--- config.mk ---
export PLATFORM = asap7
export DESIGN_NAME = signed_arith_sequencer
export DESIGN_NICKNAME = d
export VERILOG_FILES = /design/src/rtl/signed_arith_sequencer.sv
export SDC_FILE = /design/constraint.sdc
export NUM_CORES = 1
export LEC_CHECK = 0
export BUFFER_PORTS_ARGS = -buffer_cell BUFx4_ASAP7_75t_R
export CAP_MARGIN = 20
export CORE_MARGIN = 1
export CORE_UTILIZATION = 45
export CORNER = BC
export DETAILED_ROUTE_END_ITERATION = 10
export GPL_ROUTABILITY_DRIVEN = 0
export GPL_TIMING_DRIVEN = 0
export PLACE_DENSITY = 0.78
export RECOVER_POWER = 50
export SYNTH_ARGS = -nofsm -noshare
export SYNTH_HDL_FRONTEND = slang
export SYNTH_SLANG_ARGS = --single-unit
--- constraint.sdc ---
# times in ps, capacitances in fF
create_clock -name clk -period 344 [get_ports clk]
set_clock_uncertainty 5 [all_clocks]
set_input_delay 17.2 -clock clk [delete_from_list [all_inputs] [get_ports clk]]
set_output_delay 17.2 -clock clk [all_outputs]
set_load 2 [all_outputs]
--- src/rtl/signed_arith_sequencer.sv ---
`default_nettype none
// ============================================================================
// Module      : signed_arith_sequencer
// Description : Signed ADD / SUB / multi-cycle Booth MUL sequencer with a
//               valid/ready request side and a valid/ready result side.
//               Optional feature macro: SIGNED_ARITH_MAC_EN (op=11 becomes
//               multiply-accumulate into a 2*WIDTH accumulator; otherwise
//               op=11 is reported as illegal with result=0, ovf=1).
// Revision    : 1.0 - initial release
// ============================================================================
module signed_arith_sequencer #(
  parameter int WIDTH = 8
) (
  input  logic                 clk,
  input  logic                 rst,
  input  logic                 in_valid,
  output logic                 in_ready,
  input  logic [1:0]           op,
  input  logic [WIDTH-1:0]     a,
  input  logic [WIDTH-1:0]     b,
  output logic                 out_valid,
  input  logic                 out_ready,
  output logic [2*WIDTH-1:0]   result,
  output logic                 ovf,
  output logic                 busy
);

  localparam int RW = 2 * WIDTH;          // result width
  localparam int PW = 2 * WIDTH + 2;      // Booth register: {A(W+1), Q(W), q-1}
  localparam int CW = $clog2(WIDTH + 1);  // iteration counter width

  localparam logic [1:0]    OP_ADD   = 2'b00;
  localparam logic [1:0]    OP_SUB   = 2'b01;
  localparam logic [1:0]    OP_MUL   = 2'b10;
  localparam logic [1:0]    OP_MAC   = 2'b11;
  localparam logic [CW-1:0] CNT_LAST = CW'(WIDTH - 1);

  typedef enum logic [1:0] {
    S_IDLE = 2'd0,
    S_CALC = 2'd1,
    S_DONE = 2'd2
  } state_t;

  state_t            r_state;
  logic [CW-1:0]     r_cnt;
  logic [PW-1:0]     r_prod;
  logic [WIDTH-1:0]  r_mcand;
  logic              r_out_valid;
  logic [RW-1:0]     r_result;
  logic              r_ovf;

  logic [RW-1:0]     w_a_ext;
  logic [RW-1:0]     w_b_ext;
  logic [RW-1:0]     w_add;
  logic [RW-1:0]     w_sub;
  logic [WIDTH:0]    w_mcand_ext;
  logic [WIDTH:0]    w_upper;
  logic [WIDTH:0]    w_upper_sum;
  logic [PW-1:0]     w_prod_next;
  logic [RW-1:0]     w_product;

  // True when a 2*WIDTH-bit value does not fit in the signed WIDTH-bit range,
  // i.e. the bits from WIDTH-1 upward are not all copies of the sign.
  function automatic logic f_narrow_ovf(input logic [RW-1:0] v);
    return !((&v[RW-1:WIDTH-1]) || (~|v[RW-1:WIDTH-1]));
  endfunction

  assign w_a_ext = {{WIDTH{a[WIDTH-1]}}, a};
  assign w_b_ext = {{WIDTH{b[WIDTH-1]}}, b};
  assign w_add   = w_a_ext + w_b_ext;
  assign w_sub   = w_a_ext - w_b_ext;

  // The partial-product half carries one guard bit so that subtracting the
  // most negative multiplicand cannot overflow before the arithmetic shift.
  assign w_mcand_ext = {r_mcand[WIDTH-1], r_mcand};
  assign w_upper     = r_prod[PW-1:WIDTH+1];

  // Booth recoding of the current multiplier bit pair {Q0, q-1}.
  always_comb begin
    w_upper_sum = w_upper;
    case (r_prod[1:0])
      2'b01:   w_upper_sum = w_upper + w_mcand_ext;
      2'b10:   w_upper_sum = w_upper - w_mcand_ext;
      default: w_upper_sum = w_upper;
    endcase
  end

  // Arithmetic shift right of the whole Booth register after the add step.
  assign w_prod_next = {w_upper_sum[WIDTH], w_upper_sum, r_prod[WIDTH:1]};
  // Exact signed product always fits in 2*WIDTH bits: drop guard bit and q-1.
  assign w_product   = w_prod_next[RW:1];

`ifdef SIGNED_ARITH_MAC_EN
  logic [RW-1:0] r_acc;
  logic          r_is_mac;
  logic [RW-1:0] w_acc_sum;
  logic          w_acc_ovf;

  assign w_acc_sum = r_acc + w_product;
  // Two's-complement overflow: same-sign operands producing a different sign.
  assign w_acc_ovf = (r_acc[RW-1] == w_product[RW-1]) &&
                     (w_acc_sum[RW-1] != r_acc[RW-1]);
`endif

  // Main sequencer: accept in IDLE, iterate in CALC, hold result in DONE.
  always_ff @(posedge clk) begin
    if (rst) begin
      r_state     <= S_IDLE;
      r_cnt       <= '0;
      r_prod      <= '0;
      r_mcand     <= '0;
      r_out_valid <= 1'b0;
      r_result    <= '0;
      r_ovf       <= 1'b0;
`ifdef SIGNED_ARITH_MAC_EN
      r_acc       <= '0;
      r_is_mac    <= 1'b0;
`endif
    end else begin
      case (r_state)
        S_IDLE: begin
          if (in_valid) begin
            case (op)
              OP_ADD: begin
                r_result    <= w_add;
                r_ovf       <= f_narrow_ovf(w_add);
                r_out_valid <= 1'b1;
                r_state     <= S_DONE;
              end
              OP_SUB: begin
                r_result    <= w_sub;
                r_ovf       <= f_narrow_ovf(w_sub);
                r_out_valid <= 1'b1;
                r_state     <= S_DONE;
              end
              OP_MUL: begin
                r_prod   <= {{(WIDTH+1){1'b0}}, b, 1'b0};
                r_mcand  <= a;
                r_cnt    <= '0;
                r_state  <= S_CALC;
`ifdef SIGNED_ARITH_MAC_EN
                r_is_mac <= 1'b0;
`endif
              end
              OP_MAC: begin
`ifdef SIGNED_ARITH_MAC_EN
                r_prod   <= {{(WIDTH+1){1'b0}}, b, 1'b0};
                r_mcand  <= a;
                r_cnt    <= '0;
                r_state  <= S_CALC;
                r_is_mac <= 1'b1;
`else
                // Illegal opcode: flag it immediately with a zero result.
                r_result    <= '0;
                r_ovf       <= 1'b1;
                r_out_valid <= 1'b1;
                r_state     <= S_DONE;
`endif
              end
              default: r_state <= S_IDLE;
            endcase
          end
        end

        S_CALC: begin
          r_prod <= w_prod_next;
          if (r_cnt == CNT_LAST) begin
            r_cnt       <= '0;
            r_out_valid <= 1'b1;
            r_state     <= S_DONE;
`ifdef SIGNED_ARITH_MAC_EN
            if (r_is_mac) begin
              r_acc    <= w_acc_sum;
              r_result <= w_acc_sum;
              r_ovf    <= w_acc_ovf;
            end else begin
              r_result <= w_product;
              r_ovf    <= f_narrow_ovf(w_product);
            end
`else
            r_result <= w_product;
            r_ovf    <= f_narrow_ovf(w_product);
`endif
          end else begin
            r_cnt <= r_cnt + 1'b1;
          end
        end

        S_DONE: begin
          // Consuming edge only returns to IDLE; a new request waits a cycle.
          if (out_ready) begin
            r_out_valid <= 1'b0;
            r_state     <= S_IDLE;
          end
        end

        default: r_state <= S_IDLE;
      endcase
    end
  end

  assign in_ready  = (r_state == S_IDLE);
  assign busy      = (r_state != S_IDLE);
  assign out_valid = r_out_valid;
  assign result    = r_result;
  assign ovf       = r_ovf;

endmodule
`default_nettype wire
After elaboration in Yosys (flattened, before gate mapping)
Cells that the tools add are included.

word-level totals
  register bits after elaboration = 50
  output and inout bits = 20
  logic and storage cells = 78

operators by class
  add/subtract/negate cells = 5
  eq/ne operators = 14
  muxes and demuxes = 26
  reductions and logical operators = 26

operator list
  cell                number
  $pmux 16 s3         1
  $mux 18             2
  $pmux 18 s2         1
  $mux 16             2
  $pmux 16 s2         1
  $reduce_and 9->1    3
  $reduce_or 9->1     3
  $pmux 9 s2          1
  $mux 4              3
  $add 8x8->9         1
  $add 9x9->9         1
  $reduce_and 3->1    3
  $sub 8x8->9         1
  $sub 9x9->9         1
  $eq 2x2->1 const B  4
  $ne 2x2->1 const B  4
  $pmux 4 s2          1
  $eq 2x1->1 const B  3
  $logic_not 1->1     6
  $mux 1              6
  $mux 2              3
  $pmux 1 s3          2
  $pmux 2 s3          1
  $reduce_and 5->1    1
  12 further kinds    16

Longest topological paths before layout
Gate-level depths: netlist (run 1).

  depth in word-level cells = 8
  mapped depth = 18
  gate-level depth less buffers = 18

Least setup slack after synthesis (run 1)
No wires, ideal clock.

  path type = flip-flop to flip-flop
  from = reg r_prod[1]
  to = reg r_ovf, in the netlist ovf
  setup time = 8.4 ps
  arrival = 351.8 ps
  data required time = 330.6 ps
  path slack = -21.2 ps
  stages on the path, launching flop included = 14
  path buffers = 0
  period minus slack after synthesis = 365.2 ps
  cells stage by stage = DFFHQNx1 -> INVx2 -> AO21x1 -> XNOR2x2 -> FAx1 -> FAx1 -> AND3x1 -> OA221x2 -> AO221x1 -> OA211x2 -> OR5x1 -> OR4x1 -> AND5x1 -> OA31x2

on the way
  cells in the longest elaborated chain, start to end = 8
  elaborated cells between the ends (all ways) = 10
  classes of those cells = eq/ne: 2; mux: 3; reduce/logical: 5

ends and longest elaborated chain
  item                                             RTL line  RTL
  start: declaration                               46        logic [PW-1:0] r_prod;
  start signal: assignment                         137       r_prod <= {{(WIDTH+1){1'b0}}, b, 1'b0};
  start signal: assignment                         166       r_prod <= w_prod_next;
  $eq 2x2->1 / $eq 2x1->1 (equally long branches)  81        case (r_prod[1:0])
  $pmux 9 s2 *                                     81
  $reduce_or 9->1                                  65        return !((&v[RW-1:WIDTH-1]) || (~|v[RW-1:WIDTH-1]));
  $logic_not 1->1                                  65
  $logic_or 1x1->1 *                               65
  $logic_not 1->1 *                                65
  $mux 1 *                                         167       if (r_cnt == CNT_LAST) begin
  $pmux 1 s2 *                                     120       case (r_state)
  end signal: assignment                           126       r_ovf <= f_narrow_ovf(w_add);
  end signal: assignment                           132       r_ovf <= f_narrow_ovf(w_sub);
  end signal: assignment                           182       r_ovf <= f_narrow_ovf(w_product);
  end: declaration                                 50        logic r_ovf;

Mark *: on every way between the ends. The rest lies on a longest branch, timed or not. The select of a mux whose other input is x is not followed.
A chain may end at the register's enable or synchronous reset.

Worst setup path after layout (run 1)
  from = reg r_prod[0]
  to = reg r_ovf, in the netlist ovf

The elaborated chain is that of the path after synthesis.

==> metrics.yaml, run 1 <==
cts_sinks: 49
final-setup-viol-count: 1
nets: 543
clock_latency_ps: 45
synth_seq_cells: 49
slew-limit-headroom_pct: 78.49
ys_types: 40
grt_pass1_wl_um: 1825
max_slew.worst_pin.slew_ps: 68.82
ir_worst_vdd_mv: 4.869
setup_tns_ps: -0.8883
end_kind: "register"
wl_m2_um: 408
rows: 40
max_freq_mhz: 2899
fin_crit_sh_pct: 100.3
period_needed_ps: 344.9
dr.pass1.iters: 4
grtUsageTotal_pct: 8.264
hold_violations: 0
die_h_um: 12.90
dr_wl_m3_um: 589
grt_max_degree: 18
cts_tree: "done"
endpoint: "ovf$_SDFFE_PP0P_"
worst_r2r_endpoint: "ovf$_SDFFE_PP0P_"
mostFrequentLayoutCell: "INVx1"
cts-root-buf: "BUFx4"
r2r.worst_path.cells: 13
synth-adder-area-share_pct: 6.683
status: "finished, violations left"
synth_area_per_cell_um2: 0.1212
synthSimpleGateAreaFrac_pct: 21.25
path_cells: "BUFx6f, AO21x1, XNOR2x2, FAx1, FAx1, AO21x1, OA221x2, AO221x1, OA211x2, OR5x1, OR4x1, AND5x1, OA31x2"
path_clk_slew_ps: 23
criticalPathCategory: "register to register"
rsz0062_at_grt: "yes"
slew_viol_final: 0
wl_m4_um: 106
hold_depth: 3
wl_um: 1123
path_buf_inv: 1
maxCapViolCount: 0
grt_pass1_vias: 3877
syn_to_final_growth_pct: 18.36
holdWs_ps: 2.642
cp_slowest_stage_delay_ps: 45
synth_warnings: 1
fin_cells: 589
ff2ff_setup_slack_ps: -0.9
synth_compound_area_share_pct: 30.99
antenna_cells: 0
synth-xor-area-share_pct: 5.101
fillers: 584
setup_ws_ps: -0.8883
synth_comb_area_leader: "compound AO/OA/AOI/OAI gates"
wl_per_cell_um: 1.907
drive_gt1_share_pct: 40.08
cp_slowest_cell: "DFFHQNx1"
start_util_pct: 45.60
die-area_um2: 166.4
r2r_start: "r_prod[0]$_SDFFE_PP0P_"
dieWidth_um: 12.90
dpl.hpwl_um: 884.3
drcViolationCount: 0
cts_max_path_buffers: 2
place_inst: 561
cp_max_fo: 3
p_leak_nw: 41.16
portBuffers: 40
violations: "setup timing"
grt.overflow.total: 0
fin_total_pwr_uw: 710.8
required_ps: 386
ios: 42
yosysSeqAreaShare_pct: 26.73
syn_area_um2: 53.45
syn-num-nets: 476
worstSetupStartpointType: "register"
top_layer_used: "M5"
drt_iter0_markers: 109
critical_path_arrival_ps: 387
via_per_inst: 7.080
startpoint: "r_prod[0]$_SDFFE_PP0P_"
powerDensity_nw_per_um2: 11230
worstHoldPathType: "primary input to register"
vias: 4170
h-tree-depth: 2
coreArea_um2: 117.2
critPathTopFamily: "compound AO/OA/AOI/OAI gates"
postRouteAntennaNets: 0
cts_buffers: 5
netlist_instances: 441
cp.depth: 13
layout.cells.most_common_list: "67 x INVx1, 48 x DFFHQNx1, 46 x BUFx4"
## registers in the layout (all words and copies together), names as in the netlist
signal,cells
result,16
ovf,1
r_prod,17
r_mcand,8
out_valid,1
r_state,2
r_cnt,4
## logic make-up after synthesis
group | after synthesis
compound gates | 140
xor+xnor | 17
fa+ha+maj | 20
buf+inv | 93
flops | 49
simple gates | 122
## final cells by class
class                           count  area (um2)  share of cell area, %
Buffer                             25       2.012                  3.180
Clock buffer                        7       1.385                  2.189
Clock inverter                      1      0.3499                 0.5531
Inverter                           68       3.003                  4.748
Multi-Input combinational cell    299       34.22                  54.09
Sequential cell                    49       14.30                  22.61
Tap cell                           80       2.333                  3.687
Timing Repair Buffer               60       5.657                  8.942
## routing by layer
metal | vias up | GRT usage [%]
M7 | - | 0
M6 | 0 | 0
M4 | 33 | 1.587
M2 | 2263 | 18.88
M5 | 0 | 1.143
M1 | 1626 | -
M3 | 248 | 18.20
## cell usage after synthesis
| library cell | count | area (um2) |
|---|---|---|
| DFFHQNx1 | 49 | 14.29 |
| OR2x2 | 5 | 0.4374 |
| AO21x1 | 31 | 2.712 |
| AND4x2 | 1 | 0.1166 |
| AND3x1 | 10 | 0.8748 |
| OAI21x1 | 4 | 0.4666 |
| AOI211x1 | 8 | 1.400 |
| NAND2x1 | 27 | 2.362 |
| AND5x1 | 1 | 0.1166 |
| BUFx2 | 21 | 1.531 |
| OA211x2 | 31 | 3.616 |
| OA31x2 | 1 | 0.2187 |
| AND4x1 | 1 | 0.1021 |
| AOI22x1 | 3 | 0.4374 |
| AO221x1 | 12 | 1.750 |
| OA21x2 | 21 | 2.143 |
| AO32x1 | 1 | 0.1166 |
| AO22x1 | 2 | 0.2624 |
| XNOR2x2 | 11 | 1.764 |
| NOR3x1 | 2 | 0.3208 |
| XOR2x2 | 6 | 0.9623 |
| OR3x1 | 22 | 1.925 |
| INVx1 | 67 | 2.931 |
| OAI22x1 | 3 | 0.4374 |
| BUFx6f | 1 | 0.1458 |
| NAND3x1 | 5 | 0.8019 |
| OR5x1 | 2 | 0.2333 |
| AOI21x1 | 17 | 1.983 |
| INVx2 | 1 | 0.05832 |
| OA221x2 | 1 | 0.2333 |
| MAJx2 | 7 | 0.9185 |
| FAx1 | 13 | 2.654 |
| BUFx3 | 2 | 0.1750 |
| OA22x2 | 3 | 0.4374 |
| OR4x1 | 3 | 0.3062 |
| AND2x2 | 21 | 1.837 |
| NOR2x1 | 22 | 1.925 |
| BUFx4 | 1 | 0.1021 |
| AOI221x1 | 1 | 0.2041 |
| OA33x2 | 1 | 0.1458 |
## what timing repair did
item,in CTS,in global routing
setup buffers,7,1
resized for setup,1,0
pin swaps,5,3
hold buffers,12,0
endpoints found under the setup margin,2,3
endpoints found under the hold margin,12,0
## tightest hold or removal path: stages
cell and delay [ps]:
BUFx2 10, BUFx4 17, OA211x2 21
## report_power, final
group          leakage (nW)  switching, mW  internal, mW
clock                  1.41         0.0823         0.116
combinational          31.7          0.134         0.137
sequential             8.05        0.00916         0.232
total                  41.2          0.225         0.486
## metrics by stage
stage          setup slack [ps]  instance area, um2  utilization [%]
6_report                -0.8883               63.26            53.97
5_1_grt                  -10.03               63.26            53.97
4_1_cts                  -14.85               63.18            53.89
3_5_place_dp             -32.17               59.89            51.09
3_3_place_gp             -26.44               59.89            51.09
2_1_floorplan            -11.14               53.48                -
## worst min-delay path by stage
stage	startpoint	endpoint	slack, ps
2_1_floorplan	rst	r_prod[8]$_SDFFE_PP0P_	16
3_3_place_gp	rst	r_prod[8]$_SDFFE_PP0P_	35
3_5_place_dp	r_cnt[3]$_SDFFE_PP0P_	r_cnt[3]$_SDFFE_PP0P_	36
4_1_cts	a[5]	r_mcand[5]$_SDFFE_PP0P_	3
5_1_grt	a[5]	r_mcand[5]$_SDFFE_PP0P_	2
6_report	a[5]	r_mcand[5]$_SDFFE_PP0P_	3
Power figures use the tool's default switching activity.
==> inputs of run 2 (changes only) <==
- ABC_AREA: not set -> 1
==> run 2 against run 1 <==
The flow now finishes without violations. Register-to-register slack improved by 14 ps. Sequential cell count unchanged. Sequential share of layout area decreased by 0.77 points. Area after synthesis increased by 6.6%. Critical path depth increased by 5. Final area increased by 3.8%. Global-route usage decreased by 0.26 points. Critical path type unchanged. Largest power group unchanged.
==> metrics.yaml, run 2 <==
synth_warnings: 1
syn-num-nets: 521
r2r_start: "r_prod[1]$_SDFFE_PP0P_"
synth_top_area_share_pct: 25.08
path_cells: "INVx4, NAND2x2, BUFx12f, NAND2x1, XOR2x2, FAx1, BUFx3, FAx1, OR2x2, OA21x2, AND3x1, NAND3x1, NOR2x1, NAND3x1, NOR2x1, AOI21x1, OAI21x1, AOI21x1"
ir_worst_vdd_mv: 4.690
yosysSeqAreaShare_pct: 25.08
slew-limit-headroom_pct: 78.54
status: "complete, no violations"
hold_violations: 0
syn_area_um2: 56.96
period_needed_ps: 330.9
via_per_inst: 6.605
criticalPathCategory: "register to register"
syn_to_final_growth_pct: 15.23
wl_um: 1122
final-setup-viol-count: 0
ys_types: 33
nets: 585
dr.pass1.iters: 5
final_core_utilization_pct: 53.05
wl_per_cell_um: 1.773
place_inst: 608
yosysMostFrequentCell: "INVx1"
grt_max_degree: 16
mostFrequentLayoutCell: "INVx1"
synthFlopType: "DFFHQNx1"
p_leak_nw: 41.74
hold_depth: 4
worstSetupStartpointType: "register"
fin_total_pwr_uw: 691.4
portBuffers: 40
grt_pass1_vias: 4029
cp_slowest_cell: "DFFHQNx2"
post-place-ws_ps: -16.90
netlist_instances: 486
r2r.worst_path.cells: 18
die-area_um2: 175.6
finalInstanceArea_um2: 65.64
worst_r2r_endpoint: "ovf$_SDFFE_PP0P_"
postRouteAntennaNets: 0
grtUsageTotal_pct: 8.007
wl_m2_um: 402
synthArstFlopShare_pct: 0
rows: 41
critical_path_arrival_ps: 362
cts_tree: "done"
antenna_cells: 0
h-tree-depth: 2
drcViolationCount: 0
place_area_um2: 63.44
grt.overflow.total: 0
path_clk_slew_ps: 22
ff2ff_setup_slack_ps: 13
top_layer_used: "M5"
start_util_pct: 46.04
fin_cells: 633
cp_slowest_stage_delay_ps: 50
required_ps: 375
max_slew.worst_pin.slew_ps: 68.66
ys_top_cells_by_count: "92 x INVx1, 55 x AOI21x1, 49 x DFFHQNx1"
dr_wl_m3_um: 596
slew_viol_final: 0
holdWs_ps: 1.467
grt_pass1_wl_um: 1855
die_h_um: 13.25
largest_reg_flops: 17
vias: 4181
whs_endpoint: "r_prod[4]$_SDFFE_PP0P_"
dieWidth_um: 13.25
cts_max_path_buffers: 2
cts-root-buf: "BUFx4"
drive_gt1_share_pct: 31.22
layout.cells.most_common_list: "94 x INVx1, 55 x AOI21x1, 48 x NAND2x1"
dpl.hpwl_um: 937.5
synth_seq_cells: 49
clock_latency_ps: 44
yosysTopAreaCell: "DFFHQNx1"
hp-start: "b[3]"
powerDensity_nw_per_um2: 10530
maxCapViolCount: 0
setup_ws_ps: 13.15
setup_tns_ps: 0
worstHoldPathType: "primary input to register"
end_kind: "register"
wl_m4_um: 101
cp_max_fo: 3
fin_crit_sh_pct: 96.18
synth_area_per_cell_um2: 0.1172
cts_buffers: 5
cts_sinks: 49
top_register: "r_prod"
ios: 42
synthTopCellsByArea: "DFFHQNx1 25%, AOI21x1 11%, NAND2x1 7.4%"
drt_iter0_markers: 50
coreArea_um2: 123.7
max_freq_mhz: 3022
-- run 2: cell count changes after synthesis, moves of 15 or more --
cell / previous run / this run
OA21x2: 21 / 36
NAND2x1: 27 / 48
AOI21x1: 17 / 55
OAI21x1: 4 / 26
INVx1: 67 / 92
OR3x1: 22 / 1
OA211x2: 31 / 4
-- run 2: layout make-up --
cell class                 count  area [um2]
clock inverter                 1      0.1166
fill                         656       58.10
multi-input combinational    320       36.64
timing repair buffer          57       5.395
clock buffer                   7      0.8165
sequential                    49       14.33
buffer                        17       1.429
tap                           82       2.391
inverter                     100       4.520
-- run 2: logic make-up (layout without fill, tap and decap cells) --
group,after synthesis,count (layout),share of synthesized area [%]
flops,49,49,25.08
buf+inv,117,182,10.49
xor+xnor,14,14,4.018
compound gates,163,163,33.04
fa+ha+maj,16,16,5.349
simple gates,127,127,22.01
-- run 2: worst max path at each step --
stage | from | end | cells after the start
floorplan | r_prod[1]$_SDFFE_PP0P_ | ovf$_SDFFE_PP0P_ | 18
global placement | r_prod[1]$_SDFFE_PP0P_ | ovf$_SDFFE_PP0P_ | 18
CTS | r_prod[0]$_SDFFE_PP0P_ | ovf$_SDFFE_PP0P_ | 19
global route | r_prod[1]$_SDFFE_PP0P_ | ovf$_SDFFE_PP0P_ | 18
finish | r_prod[1]$_SDFFE_PP0P_ | ovf$_SDFFE_PP0P_ | 18
detailed placement | r_prod[1]$_SDFFE_PP0P_ | ovf$_SDFFE_PP0P_ | 18
-- run 2: worst max-delay path, delay by kind of cell (launching register included) --
| kind | cells | cell delay [ps] |
|---|---|---|
| and+or+nand+nor | 8 | 100 |
| DFF | 1 | 50 |
| AOI/OAI and AO/OA | 4 | 44 |
| xor gates and xnor gates | 1 | 28 |
| buffers and inverters | 3 | 43 |
| adders and majority gates | 2 | 49 |
-- run 2: metal layers --
metal | GRT usage (%) | vias to the layer above
M6 | 0 | 0
M1 | - | 1663
M5 | 1.585 | 0
M2 | 17.57 | 2255
M4 | 1.799 | 23
M3 | 17.67 | 240
M7 | 0 | -
-- run 2: what timing repair did --
| item | 4_1_cts | 5_1_grt |
|---|---|---|
| hold buffers | 12 | 0 |
| setup buffers | 2 | 3 |
| gates resized for setup | 1 | 2 |
| pin swaps | 2 | 5 |
| endpoints found under the setup margin | 1 | 1 |
| endpoints found under the hold margin | 9 | 0 |
-- run 2: power breakdown --
part	total [mW]	switching (mW)	internal [mW]	leakage [nW]
registers	0.251	0.0117	0.239	8.13
logic	0.304	0.169	0.136	32.9
clock network	0.136	0.0746	0.0612	0.750
==> inputs of run 3 (changes only) <==
- CORE_UTILIZATION: 45 -> 55
- PLACE_DENSITY: 0.78 -> 0.89
==> run 3 against run 2 <==
Clock-buffer cell count shrank 1. Clock power fell by 17%. Maximum frequency down 1.5%. Final cell count shrank 1.3%. Combinational power is essentially flat. Register-to-register slack worse by 5 ps. Total power shrank 3.1%. Global-route usage is 1.3 points higher. Via count shrank 0.50%. Core utilization is 12 points higher. Critical path type unchanged.
==> metrics.yaml, run 3 (synthesis results as in run 2) <==
layout.cells.most_common_list: "93 x INVx1, 55 x AOI21x1, 47 x NAND2x1"
final-setup-viol-count: 0
critical_path_arrival_ps: 365
place_area_um2: 63.20
rows: 37
wl_um: 1109
postRouteAntennaNets: 0
largest_reg_flops: 17
required_ps: 373
cts-root-buf: "BUFx2"
hold_violations: 0
grt_pass1_vias: 4027
maxCapViolCount: 0
wl_per_cell_um: 1.774
dieWidth_um: 12.18
mostFrequentLayoutCell: "INVx1"
fin_crit_sh_pct: 97.67
drcViolationCount: 0
antenna_cells: 0
criticalPathCategory: "register to register"
period_needed_ps: 336.0
portBuffers: 40
max_slew.worst_pin.slew_ps: 68.27
grt.overflow.total: 0
slew-limit-headroom_pct: 78.67
cp_max_fo: 3
post-place-ws_ps: -19.71
fin_total_pwr_uw: 669.7
clock_latency_ps: 43
status: "complete, no violations"
cts_max_path_buffers: 2
nets: 586
slew_viol_final: 0
via_per_inst: 6.656
die_h_um: 12.18
h-tree-depth: 2
grtUsageTotal_pct: 9.348
cts_tree: "done"
start_util_pct: 56.47
rsz0062_at_grt: "yes"
place_inst: 600
cts_buffers: 5
finalInstanceArea_um2: 65.36
dr.pass1.iters: 3
die-area_um2: 148.3
drt_iter0_markers: 68
max_freq_mhz: 2976
fin_cells: 625
final_core_utilization_pct: 64.79
powerDensity_nw_per_um2: 10250
worstSetupStartpointType: "register"
p_leak_nw: 41.80
worstHoldPathType: "primary input to register"
grt_max_degree: 15
end_kind: "register"
setup_ws_ps: 8.020
path_clk_slew_ps: 34
top_register: "r_prod"
cts_sinks: 49
syn_to_final_growth_pct: 14.74
ios: 42
vias: 4160
grt_pass1_wl_um: 1827
coreArea_um2: 100.9
ir_worst_vdd_mv: 3.848
dpl.hpwl_um: 925
drive_gt1_share_pct: 31.76
==> run 3: final timing paths <==
kind,start,endpoint,slack [ps],depth (start not counted)
worst min-delay path,b[3],r_prod[4]$_SDFFE_PP0P_,0.4,4
worst max register to register,r_prod[1]$_SDFFE_PP0P_,ovf$_SDFFE_PP0P_,8,18
worst max-delay path,r_prod[1]$_SDFFE_PP0P_,ovf$_SDFFE_PP0P_,8,18
worst min register to register,result[7]$_SDFFE_PP0P_,result[7]$_SDFFE_PP0P_,38,1
==> run 3: what timing repair did <==
item                                    CTS  global route
setup buffers                             2             4
pin swaps                                 2             9
hold buffers                             10             2
endpoints found under the setup margin    1             1
gates resized for setup                   2             2
hold endpoints to repair                  9             2
==> run 3: report_power, final <==
part | switching, mW | internal [mW]
sequential | 0.0119 | 0.240
combinational | 0.169 | 0.136
clock | 0.0713 | 0.0414
total | 0.252 | 0.417
==> run 3: critical path, stage by stage (launching register included) <==
cell	delay, ps
DFFHQNx2	53
INVx4	9
NAND2x2	9
BUFx12f	15
NAND2x2	6
XOR2x2	28
FAx1	14
BUFx3	20
FAx1	36
OR2x2	20
OA21x2	15
AND3x1	14
NAND3x1	12
NOR2x1	11
NAND3x1	16
NOR2x1	10
AOI21x1	12
OAI21x1	9
AOI21x1	9
==> run 3: cell type report <==
type                       count  area (um2)
inverter                     100       4.534
fill                         503       35.52
multi-input combinational    320       36.76
tap                           74       2.158
sequential                    49       14.33
buffer                        17       1.429
clock buffer                   6      0.5978
clock inverter                 1     0.07290
timing repair buffer          58       5.482
==> run 3: metrics by stage <==
step	hold WS, ps	setup TNS, ps
floorplan	16.37	0
global placement	35.30	-15.64
detailed placement	34.83	-19.71
CTS	0.2583	0
global route	0.3163	-0.4903
finish	0.3959	0
==> run 3: routing by layer <==
metal  track usage, %  wire, um  up-vias
M1                  -         -     1665
M2              20.21       386     2250
M3              21.14       592      221
M4              1.818       107       24
M5              1.769        22        0
M6                  0         0        0
M7                  0         0        -
